===== src/rtl/demux_pkg.sv =====
// Shared constants and helpers for the registered 1-to-N stream demultiplexer.
package demux_pkg;

   localparam int DROP_CNT_W = 16;
   localparam logic [DROP_CNT_W-1:0] DROP_CNT_MAX = '1;

   // Selector width for n channels; a 1-bit floor keeps n=2 (and degenerate n) legal.
   function automatic int sel_width(input int n);
      return (n <= 2) ? 1 : $clog2(n);
   endfunction

endpackage


===== src/rtl/demux_slot.sv =====
// One-entry output register slot: holds a word until its consumer takes it.
module demux_slot #(
   parameter int WIDTH = 16
) (
   input  logic             clk,
   input  logic             reset,
   input  logic             wr_en,
   input  logic [WIDTH-1:0] wr_data,
   input  logic             rd_ready,
   output logic             valid,
   output logic [WIDTH-1:0] data,
   output logic             can_take
);

   // A full slot can still accept when its consumer drains it on the same edge.
   assign can_take = !valid || rd_ready;

   always_ff @(posedge clk or posedge reset) begin
      if (reset) begin
         valid <= 1'b0;
         data  <= '0;
      end else if (wr_en) begin
         valid <= 1'b1;
         data  <= wr_data;
      end else if (rd_ready) begin
         valid <= 1'b0;
      end
   end

endmodule


===== src/rtl/demux_stream_1n.sv =====
// Registered 1-to-N stream demux with per-channel one-entry buffers, broadcast
// and out-of-range selector dropping with a saturating drop counter.
module demux_stream_1n
   import demux_pkg::*;
#(
   parameter int WIDTH = 16,
   parameter int N     = 4,
   parameter int SEL_W = sel_width(N)
) (
   input  logic                  clk,
   input  logic                  reset,
   input  logic [WIDTH-1:0]      in_data,
   input  logic [SEL_W-1:0]      in_sel,
   input  logic                  in_bcast,
   input  logic                  in_valid,
   output logic                  in_ready,
   output logic [N*WIDTH-1:0]    out_data,
   output logic [N-1:0]          out_valid,
   input  logic [N-1:0]          out_ready,
   output logic                  drop_pulse,
   output logic [DROP_CNT_W-1:0] drop_count
);

   // Handshake: a word moves on any rising edge where valid && ready are both 1.
   // in_ready never depends on in_valid; out_valid never depends on out_ready.

   localparam logic [SEL_W:0] N_EXT = (SEL_W + 1)'(N);

   logic [N-1:0] can_take;
   logic [N-1:0] sel_onehot;
   logic [N-1:0] wr_en;
   logic         in_range;
   logic         sel_take;
   logic         accept;
   logic         drop;

   assign in_range = ({1'b0, in_sel} < N_EXT);

   always_comb begin
      sel_onehot = '0;
      for (int i = 0; i < N; i++) begin
         if (in_sel == SEL_W'(i)) begin
            sel_onehot[i] = 1'b1;
         end
      end
   end

   assign sel_take = |(sel_onehot & can_take);

   // Broadcast waits for every slot so it is never partially written;
   // out-of-range words are always sunk.
   always_comb begin
      in_ready = 1'b1;
      if (in_bcast) begin
         in_ready = &can_take;
      end else if (in_range) begin
         in_ready = sel_take;
      end
   end

   assign accept = in_valid && in_ready;
   assign wr_en  = {N{accept}} & ({N{in_bcast}} | sel_onehot);
   assign drop   = accept && !in_bcast && !in_range;

   for (genvar g = 0; g < N; g++) begin : g_slot
      demux_slot #(
         .WIDTH(WIDTH)
      ) u_slot (
         .clk     (clk),
         .reset   (reset),
         .wr_en   (wr_en[g]),
         .wr_data (in_data),
         .rd_ready(out_ready[g]),
         .valid   (out_valid[g]),
         .data    (out_data[g*WIDTH +: WIDTH]),
         .can_take(can_take[g])
      );
   end

   always_ff @(posedge clk or posedge reset) begin
      if (reset) begin
         drop_pulse <= 1'b0;
         drop_count <= '0;
      end else begin
         drop_pulse <= drop;
         if (drop && (drop_count != DROP_CNT_MAX)) begin
            drop_count <= drop_count + DROP_CNT_W'(1);
         end
      end
   end

endmodule


===== config.mk =====
export PLATFORM = ihp-sg13g2
export DESIGN_NAME = demux_stream_1n
export DESIGN_NICKNAME = d
export VERILOG_FILES = /design/src/rtl/demux_pkg.sv /design/src/rtl/demux_slot.sv /design/src/rtl/demux_stream_1n.sv
export SDC_FILE = /design/constraint.sdc
export NUM_CORES = 1
export LEC_CHECK = 0
export BUFFER_PORTS_ARGS = -buffer_cell sg13g2_buf_4
export CAP_MARGIN = 10
export CORE_MARGIN = 20
export CORE_UTILIZATION = 50
export CTS_CLUSTER_SIZE = 8
export DETAILED_ROUTE_END_ITERATION = 16
export GPL_TIMING_DRIVEN = 0
export PLACE_DENSITY = 0.78
export SETUP_SLACK_MARGIN = 0.05
export SYNTH_ARGS = -nofsm -noshare
export SYNTH_HDL_FRONTEND = slang
export SYNTH_HIERARCHICAL = 1
export SYNTH_SLANG_ARGS = --single-unit

===== constraint.sdc =====
create_clock -name clk -period 3.54 [get_ports clk]
set_input_delay 0.708 -clock clk [delete_from_list [all_inputs] [get_ports clk]]
set_output_delay 0.708 -clock clk [all_outputs]
set_load 0.02 [all_outputs]

==> results of run 1 <==
synthesized netlist by cell type:
| master | count |
|---|---|
| buf_16 | 8 |
| nand4_1 | 1 |
| nor3_1 | 2 |
| nand3_1 | 2 |
| nor2b_1 | 2 |
| a221oi_1 | 2 |
| a21o_1 | 1 |
| mux2_2 | 28 |
| tielo | 1 |
| mux2_1 | 37 |
| nand2b_1 | 8 |
| a22oi_1 | 1 |
| inv_1 | 7 |
| buf_1 | 17 |
| nor2_1 | 2 |
| dfrbpq_1 | 68 |
| o21ai_1 | 1 |
| and4_2 | 1 |
| and3_1 | 1 |
| and2_1 | 1 |
| a21oi_1 | 3 |
through the flow:
stage | util (%) | area (um2)
6_report | 72.9 | 7400
5_1_grt | 72.9 | 7400
4_1_cts | 72.9 | 7400
3_5_place_dp | 68.4 | 6940
3_3_place_gp | 67.6 | 6850
2_1_floorplan | - | 5490
per-layer routing:
metal / vias to the layer above / GRT usage (%) / wire length [um]
Metal5: - / 0 / 0
Metal4: 0 / 0 / 10
Metal3: 4 / 13.1 / 5350
Metal2: 914 / 19.5 / 6220
Metal1: 992 / - / -
worst max-delay path: cells and delay by family:
family	cells	cell delay, ns
AOI/OAI and AO/OA	2	0.17
buffers and inverters	2	0.16
muxes	1	0.17
and+or+nand+nor	1	0.15
flip-flops by register name (all words and copies together) (netlist names):
register / cells
g_slot.u_slot/data: 64
g_slot.u_slot/valid: 4
final timing paths:
kind	start	endpoint	slack, ns	cells past startpoint
worst min-delay path	g_slot[1].u_slot/data[4]	g_slot[1].u_slot/data[4]	0.32	1
max in group asynchronous	reset	g_slot[3].u_slot/data[6]	2.16	4
worst min register to register	g_slot[1].u_slot/data[4]	g_slot[1].u_slot/data[4]	0.32	1
min in group asynchronous	reset	g_slot[1].u_slot/valid	0.64	2
worst max register to register	g_slot[1].u_slot/valid	g_slot[3].u_slot/data[6]	1.80	8
worst max-delay path	out_ready[0]	in_ready	1.49	6
area by class of cell:
cell class,instances,area share (%)
repair buffers,106,19.6
flip-flops and latches,68,45.0
tie cells,17,1.67
inverters,7,0.515
multi-input cells,93,20.4
clock inverters,12,0.883
plain buffers,25,6.57
clock buffers,17,5.30
cell families (layout without fill, tap and decap cells):
family	Yosys count	count (layout)	share of synthesized area, %
flip-flops	68	68	62.0
buffers and inverters	32	167	9.76
multiplexers	65	65	22.9
AND/OR/NAND/NOR	20	20	3.55
AO/OA/AOI/OAI	8	8	1.65
other	1	17	0.135
where the power goes:
group          internal (mW)  switching (mW)
Sequential              1.29          0.0748
Combinational          0.375           0.274
Clock                  0.351           0.219
Total                   2.02           0.568
==> impl_metrics.ini, run 1 <==
[clock_tree]
cts-resized-gates = 0
clkLatencyLatePin_ns = 0.34
clock-sinks = 68
holdBufCountCts = 0
htree_num_levels = 4
cts_post_setup_buffers_inserted = 0
cts_tree = built
path_clk_slew_ns = 0.03
cts-root-buf = buf_4
clock_path_buffers = 2
cts_buffers = 17

[sta]
whs_ns = 0.321
relSlewSlack_pct = 88.1
hold_viol = 0
finalWorstPathRequiredPeriod_ns = 2.05
setup_viol = 0
worst_pin_slew_ns = 0.297
slew_viol_final = 0
drv_fanout = 1
rsz0062_at_grt = false
max_clock_freq_mhz = 487
fin_crit_sh_pct = 58.0
setup_ws_ns = 1.49
finClkSkew_ns = 0.00976
tns_ns = 0

[power]
ir_worst_vdd_v = 0.00262
finalPower_mw = 2.59
power_leakage_nw = 248
power_density_mw_per_mm2 = 350

[routing]
drc = 0
wl_um = 11600
avgRoutedWirePerCell_um = 33.6
vias_per_cell = 5.54
ant_nets = 0
drt-initial-drc-count = 75
vias = 1910
drt-pass1-iter-count = 4

[cells_and_area]
seqCellArea_mm2 = 0.00333
final_cell_mix = buf_4 (95), dfrbpq_1 (68), mux2_1 (37)
nets = 361
layout-drive-gt1-share_pct = 42.9
final_common_cell = buf_4
final_cells = 345
fill_cells = 406
multi_input_area_mm2 = 0.00151
diodes = 0
area_growth_pct = 37.7

[die]
ioPinCount = 112
die_x_um = 144
fp.dieArea_mm2 = 0.0206
rows = 26
coreArea_mm2 = 0.0101
start_util_pct = 53.0
die_y_um = 144
taps = 0

[grt]
grtUsageTotal_pct = 7.96
grt_pass1_vias = 2150
grt_pass1_wl_um = 16800
antenna_found_initial = 0
grt_max_degree = 17
grt_overflow = 0

[place]
gp_congestion = 0.519
dp.cells = 316
pre_cts_ws_ns = 1.16
dp_hpwl_um = 9020
port_buffers = 94

[setup_path]
cpMostUsedCell = buf_4
critPathKind = input pin to primary output
path_cells = buf_4 -> nand2b_1 -> mux2_1 -> a21oi_1 -> a22oi_1 -> buf_4
cp-end-kind = primary output
worstPathArrival_ns = 1.35
max_stage_delay_ns = 0.17
start_kind = input pin
cp.required_ns = 2.83
crit_slowest_cell = mux2_1
crit_fanout = 4

[run_status]
outcome = complete, but fails checks
violations = fanout limit

[yosys]
syn_area_mm2 = 0.00537
synthTopCellsByArea = dfrbpq_1 (62%), mux2_1 (12%), mux2_2 (10%), buf_16 (6.8%), buf_1 (2.3%)
syn_inst = 194
ys_seq_area_share_pct = 62.0
yosys.area.top_type_share_pct = 62.0
synth_seq_cells = 68
synth_cell_types = 21
syn_area_per_cell_um2 = 27.7
yosysWarnings = 7
synth_top_area_cell = dfrbpq_1

[flow_run]
drv_cap = 0

[worst_hold_path]
hold_path_class = register to register
Power figures use the tool's default switching activity.
==> inputs of run 2 (changes only) <==
==> constraint.sdc (replaced) <==
create_clock -name clk -period 1.95 [get_ports clk]
set_input_delay 0.39 -clock clk [delete_from_list [all_inputs] [get_ports clk]]
set_output_delay 0.39 -clock clk [all_outputs]
set_load 0.02 [all_outputs]
==> impl_metrics.ini, run 2 (synthesized netlist as in run 1, its figures left out) <==
[cells_and_area]
regMostFlops = g_slot.u_slot/data
largest_reg_flops = 64
final_cells = 345
multi_input_area_mm2 = 0.00151
layout-drive-gt1-share_pct = 43.2
final_cell_mix = buf_4 (95), dfrbpq_1 (68), mux2_1 (37)
reg.largest.list = g_slot.u_slot/data: 64 flops, g_slot.u_slot/valid: 4 flops
area_growth_pct = 37.7
diodes = 0
fill_cells = 407
nets = 361
final_common_cell = buf_4
seqCellArea_mm2 = 0.00333

[place]
gp_congestion = 0.519
dp_hpwl_um = 9020
dp.cells = 316
port_buffers = 94

[power]
p_int_mw = 3.66
p_clk_share_pct = 22.0
power_leakage_nw = 247
finalPower_mw = 4.70
ir_worst_vdd_v = 0.00476
power_density_mw_per_mm2 = 635
seq_power_share_pct = 52.9
p_comb_share_pct = 25.1
p_sw_share_pct = 22.0
switchingPower_mw = 1.03

[clock_tree]
clock_path_buffers = 2
path_clk_slew_ns = 0.03
clkLatencyLatePin_ns = 0.34
holdBufCountCts = 0
cts-root-buf = buf_4
cts_tree = built
cts_buffers = 17
clock-sinks = 68
htree_num_levels = 4

[routing]
drt-pass1-iter-count = 4
ant_nets = 0
vias_per_cell = 5.54
wl_um = 11600
vias = 1910
drc = 0
avgRoutedWirePerCell_um = 33.6
drt-initial-drc-count = 75

[setup_path]
cp.required_ns = 2.17
crit_buf_inv = 3
crit_fanout = 8
cp-end-kind = register
critPathKind = register to register
start_kind = register
max_stage_delay_ns = 0.25
reg2reg_from = g_slot[1].u_slot/valid
path_cells = nand2b_1 -> nand4_1 -> a21o_1 -> nor3_1 -> buf_16 -> buf_16 -> buf_1 -> mux2_1
cp_top_family = simple AND/OR/NAND/NOR gates
worstPathArrival_ns = 1.92
crit_slowest_cell = nor3_1
reg2reg_setup_slack_ns = 0.25
cpMostUsedCell = buf_16
reg2reg_depth = 8
crit-reg2reg-capture = g_slot[1].u_slot/data[5]

[die]
die_x_um = 144
coreArea_mm2 = 0.0101
taps = 0
fp.dieArea_mm2 = 0.0206
start_util_pct = 53.0
ioPinCount = 112
die_y_um = 144
rows = 26

[grt]
antenna_found_initial = 0
grt_max_degree = 17
grtUsageTotal_pct = 7.96
grt_pass1_wl_um = 16800
grt_overflow = 0
grt_pass1_vias = 2150

[sta]
max_clock_freq_mhz = 588
slew_viol_final = 0
rsz0062_at_grt = false
fin_crit_sh_pct = 87.1
finalWorstPathRequiredPeriod_ns = 1.70
relSlewSlack_pct = 88.1
setup_viol = 0
worst_pin_slew_ns = 0.297
finClkSkew_ns = 0.00981
hold_viol = 0
drv_fanout = 1

[flow_run]
drv_cap = 0

[worst_hold_path]
min_path_cells = 2
holdPathEnd = g_slot[1].u_slot/data[4]
hold_path_class = input pin to register
hold_start = in_data[4]

[run_status]
violations = fanout limit
outcome = complete, but fails checks
## run 2: cell types whose count changed in the layout (fill, tap and decap cells not counted)
cell and change:
buf_1 -1, buf_2 +1
## run 2: metrics by stage
stage	setup slack (ns)	instance area, um2	hold slack (ns)	util (%)	setup TNS (ns)
final	0.251	7400	0.250	73.0	0
after global routing	0.116	7400	0.212	73.0	0
after CTS	0.185	7400	0.244	72.9	0
after detailed placement	-0.114	6940	0.312	68.4	-1.27
after global placement	0.258	6850	0.311	67.6	0
after floorplan	0.447	5490	0.361	-	0
## run 2: timing repair
item	CTS	global route
setup buffers	0	0
setup endpoints to repair	0	1
resized for setup	0	1
## run 2: worst max path at each step
stage | start | to | slack (ns) | depth (start not counted)
after floorplan | out_ready[1] | g_slot[3].u_slot/data[10] | 0.45 | 7
after global placement | out_ready[1] | g_slot[3].u_slot/data[4] | 0.26 | 8
after detailed placement | out_ready[1] | g_slot[3].u_slot/data[5] | -0.11 | 9
after CTS | g_slot[1].u_slot/valid | g_slot[3].u_slot/data[6] | 0.19 | 8
after global routing | g_slot[1].u_slot/valid | g_slot[1].u_slot/data[6] | 0.12 | 8
final | g_slot[1].u_slot/valid | g_slot[1].u_slot/data[5] | 0.25 | 8
## run 2: worst register-to-register path, stage by stage (launching register included)
cell and delay, ns:
dfrbpq_1 0.18, nand2b_1 0.11, nand4_1 0.17, a21o_1 0.19, nor3_1 0.25, buf_16 0.16, buf_16 0.07, buf_1 0.22
mux2_1 0.22
## run 2: power groups by stage
stage | Clock (mW) | Sequential, mW | Combinational (mW)
detailed placement | 0 | 2.50 | 1.19
floorplan | 0 | 2.67 | 0.405
CTS | 1.05 | 2.49 | 1.20
global placement | 0 | 2.49 | 1.17
global route | 1.10 | 2.51 | 1.24
finish | 1.03 | 2.48 | 1.18
## run 2: final cells by class
type                            instances  area share (%)
Sequential cell                        68            45.0
Multi-Input combinational cell         93            20.4
Timing Repair Buffer                  106            19.6
Buffer                                 25            6.57
Clock buffer                           17            5.30
Tie cell                               17            1.67
Clock inverter                         12           0.883
Inverter                                7           0.515
## run 2: per-layer routing
layer	wire (um)	vias up	global-route usage [%]
Metal1	-	991	-
Metal2	6230	915	19.5
Metal3	5350	4	13.1
Metal4	10	0	0
Metal5	0	-	0
==> inputs of run 3 (changes only) <==
--- a/config.mk
+++ b/config.mk
@@ -12,9 +12,8 @@
 export CTS_CLUSTER_SIZE = 8
 export DETAILED_ROUTE_END_ITERATION = 16
 export GPL_TIMING_DRIVEN = 0
-export PLACE_DENSITY = 0.78
+export PLACE_DENSITY = 0.79
 export SETUP_SLACK_MARGIN = 0.05
 export SYNTH_ARGS = -nofsm -noshare
 export SYNTH_HDL_FRONTEND = slang
-export SYNTH_HIERARCHICAL = 1
 export SYNTH_SLANG_ARGS = --single-unit
==> impl_metrics.ini, run 3 <==
[yosys]
syn_area_mm2 = 0.00505
synth_cell_types = 20
synth_top_area_cell = dfrbpq_1
synth_commonest_cells = dfrbpq_1 (68), mux2_1 (50), buf_1 (21)
syn_inst = 189
yosys.area.top_type_share_pct = 66.0
yosysWarnings = 1
synthFlopType = dfrbpq_1
synth_seq_cells = 68
synth.most_common_cell = dfrbpq_1
synthTopCellsByArea = dfrbpq_1 (66%), mux2_1 (18%), mux2_2 (5.5%), buf_1 (3.0%), buf_8 (0.93%)
ys_seq_area_share_pct = 66.0
syn_area_per_cell_um2 = 26.7

[clock_tree]
cts_tree = built
clock_path_buffers = 2
holdBufCountCts = 0
cts-resized-gates = 0
htree_num_levels = 4
clkLatencyLatePin_ns = 0.33
path_clk_slew_ns = 0.03
cts_buffers = 17
cts_post_setup_buffers_inserted = 0
cts-root-buf = buf_4
clock-sinks = 68

[routing]
ant_nets = 0
avgRoutedWirePerCell_um = 30.1
drc = 0
metal2_length_um = 5300
drt-pass1-iter-count = 4
vias_per_cell = 5.14
metal4WireLength_um = 68
wl_metal3_um = 5170
wl_um = 10500
vias = 1798
drt-initial-drc-count = 80

[place]
port_buffers = 94
gp_congestion = 0.561
pre_cts_ws_ns = -0.215
placed_cell_area_mm2 = 0.00664
dp_hpwl_um = 8440

[setup_path]
critPathKind = register to register
start_kind = register
cp.required_ns = 2.16
worstPathArrival_ns = 1.78
reg2reg_setup_slack_ns = 0.38
cp-end-kind = register
reg2reg_depth = 7
crit_fanout = 8

[cells_and_area]
design_area_mm2 = 0.00716
reg.largest.list = g_slot.u_slot.data: 64 flops, g_slot.u_slot.valid: 4 flops
nets = 366
area_growth_pct = 41.9
regMostFlops = g_slot.u_slot.data
layout-drive-gt1-share_pct = 39.7
diodes = 0
largest_reg_flops = 64
final_common_cell = buf_4
final_cell_mix = buf_4 (95), dfrbpq_1 (68), mux2_1 (50)

[sta]
setup_ws_ns = 0.381
whs_ns = 0.261
worst_pin_slew_ns = 0.277
setup_viol = 0
slew_viol_final = 0
finalWorstPathRequiredPeriod_ns = 1.57
fin_crit_sh_pct = 80.5
max_clock_freq_mhz = 637
rsz0062_at_grt = false
hold_viol = 0
relSlewSlack_pct = 89.0
finClkSkew_ns = 0.00353
drv_fanout = 1

[grt]
antenna_found_initial = 0
grt_max_degree = 17
grt_overflow = 0
grt_pass1_wl_um = 15800
grt_pass1_vias = 2055
grtUsageTotal_pct = 7.71

[power]
power_leakage_nw = 211
p_comb_share_pct = 25.4
switchingPower_mw = 1.07
finalPower_mw = 4.81
seq_power_share_pct = 53.4
power_density_mw_per_mm2 = 672
p_int_mw = 3.74
ir_worst_vdd_v = 0.00762
p_sw_share_pct = 22.2
p_clk_share_pct = 21.2

[die]
fp.dieArea_mm2 = 0.0197
ioPinCount = 112
die_y_um = 140
die_x_um = 140
taps = 0
coreArea_mm2 = 0.00948
rows = 25
start_util_pct = 53.3

[flow_run]
drv_cap = 0

[worst_hold_path]
hold_path_class = input pin to register
min_path_cells = 2

[run_status]
violations = fanout limit
outcome = complete, but fails checks
## run 3: changes by cell type after synthesis, moves of 3 or more
cell and change:
nand2_1 +4, buf_2 +4, nand2b_1 -5, mux2_1 +13
buf_16 -8, buf_1 +4, mux2_2 -14, inv_1 -4
o21ai_1 +3
## run 3: stage by stage
stage	setup TNS [ns]	instances	utilization, %
5_1_grt	0	350	75.6
3_5_place_dp	-3.16	314	70.0
6_report	0	350	75.6
2_1_floorplan	0	205	-
4_1_cts	0	343	74.9
3_3_place_gp	-15.55	299	68.9
## run 3: cell type report
cell class / instances / area [um2]
repair buffers: 116 / 1540
plain buffers: 27 / 236
flip-flops and latches: 68 / 3330
inverters: 3 / 16.3
clock buffers: 17 / 392
multi-input cells: 90 / 1460
clock inverters: 12 / 65.3
fillers: 387 / 2320
tie cells: 17 / 123
## run 3: power by group through the flow
stage               Sequential [mW]  Combinational (mW)  Clock [mW]
floorplan                      2.77               0.371           0
detailed placement             2.58                1.24           0
CTS                            2.58                1.24        1.03
finish                         2.57                1.22        1.02
global route                   2.60                1.30        1.09
global placement               2.59                1.20           0
## run 3: critical path: stages (launching register included)
cell	delay [ns]
dfrbpq_1	0.19
nand2b_1	0.07
o21ai_1	0.24
or3_2	0.18
buf_2	0.15
buf_2	0.15
buf_1	0.26
mux2_1	0.22
## run 3: per-layer routing
layer	part of all wire (%)	GRT usage [%]
Metal2	50	18.5
Metal5	0	0
Metal4	0.65	0
Metal3	49	13.0
## run 3: path summary, 6_finish.rpt
check	from	endpoint
worst max-delay path	g_slot[2].u_slot.valid	g_slot[0].u_slot.data[0]
worst min-delay path	in_data[3]	g_slot[3].u_slot.data[3]
worst max register to register	g_slot[2].u_slot.valid	g_slot[0].u_slot.data[0]
worst min register to register	g_slot[2].u_slot.data[10]	g_slot[2].u_slot.data[10]
max in group asynchronous	reset	g_slot[0].u_slot.data[14]
min in group asynchronous	reset	g_slot[3].u_slot.data[15]
## run 3: cell families after synthesis
family                 after synthesis  synth area share, %
other                                1                0.144
multiplexers                        64                 23.5
buffers and inverters               30                 4.99
AO/OA/AOI/OAI                        6                 1.19
flip-flops                          68                 66.0
AND/OR/NAND/NOR                     20                 4.20
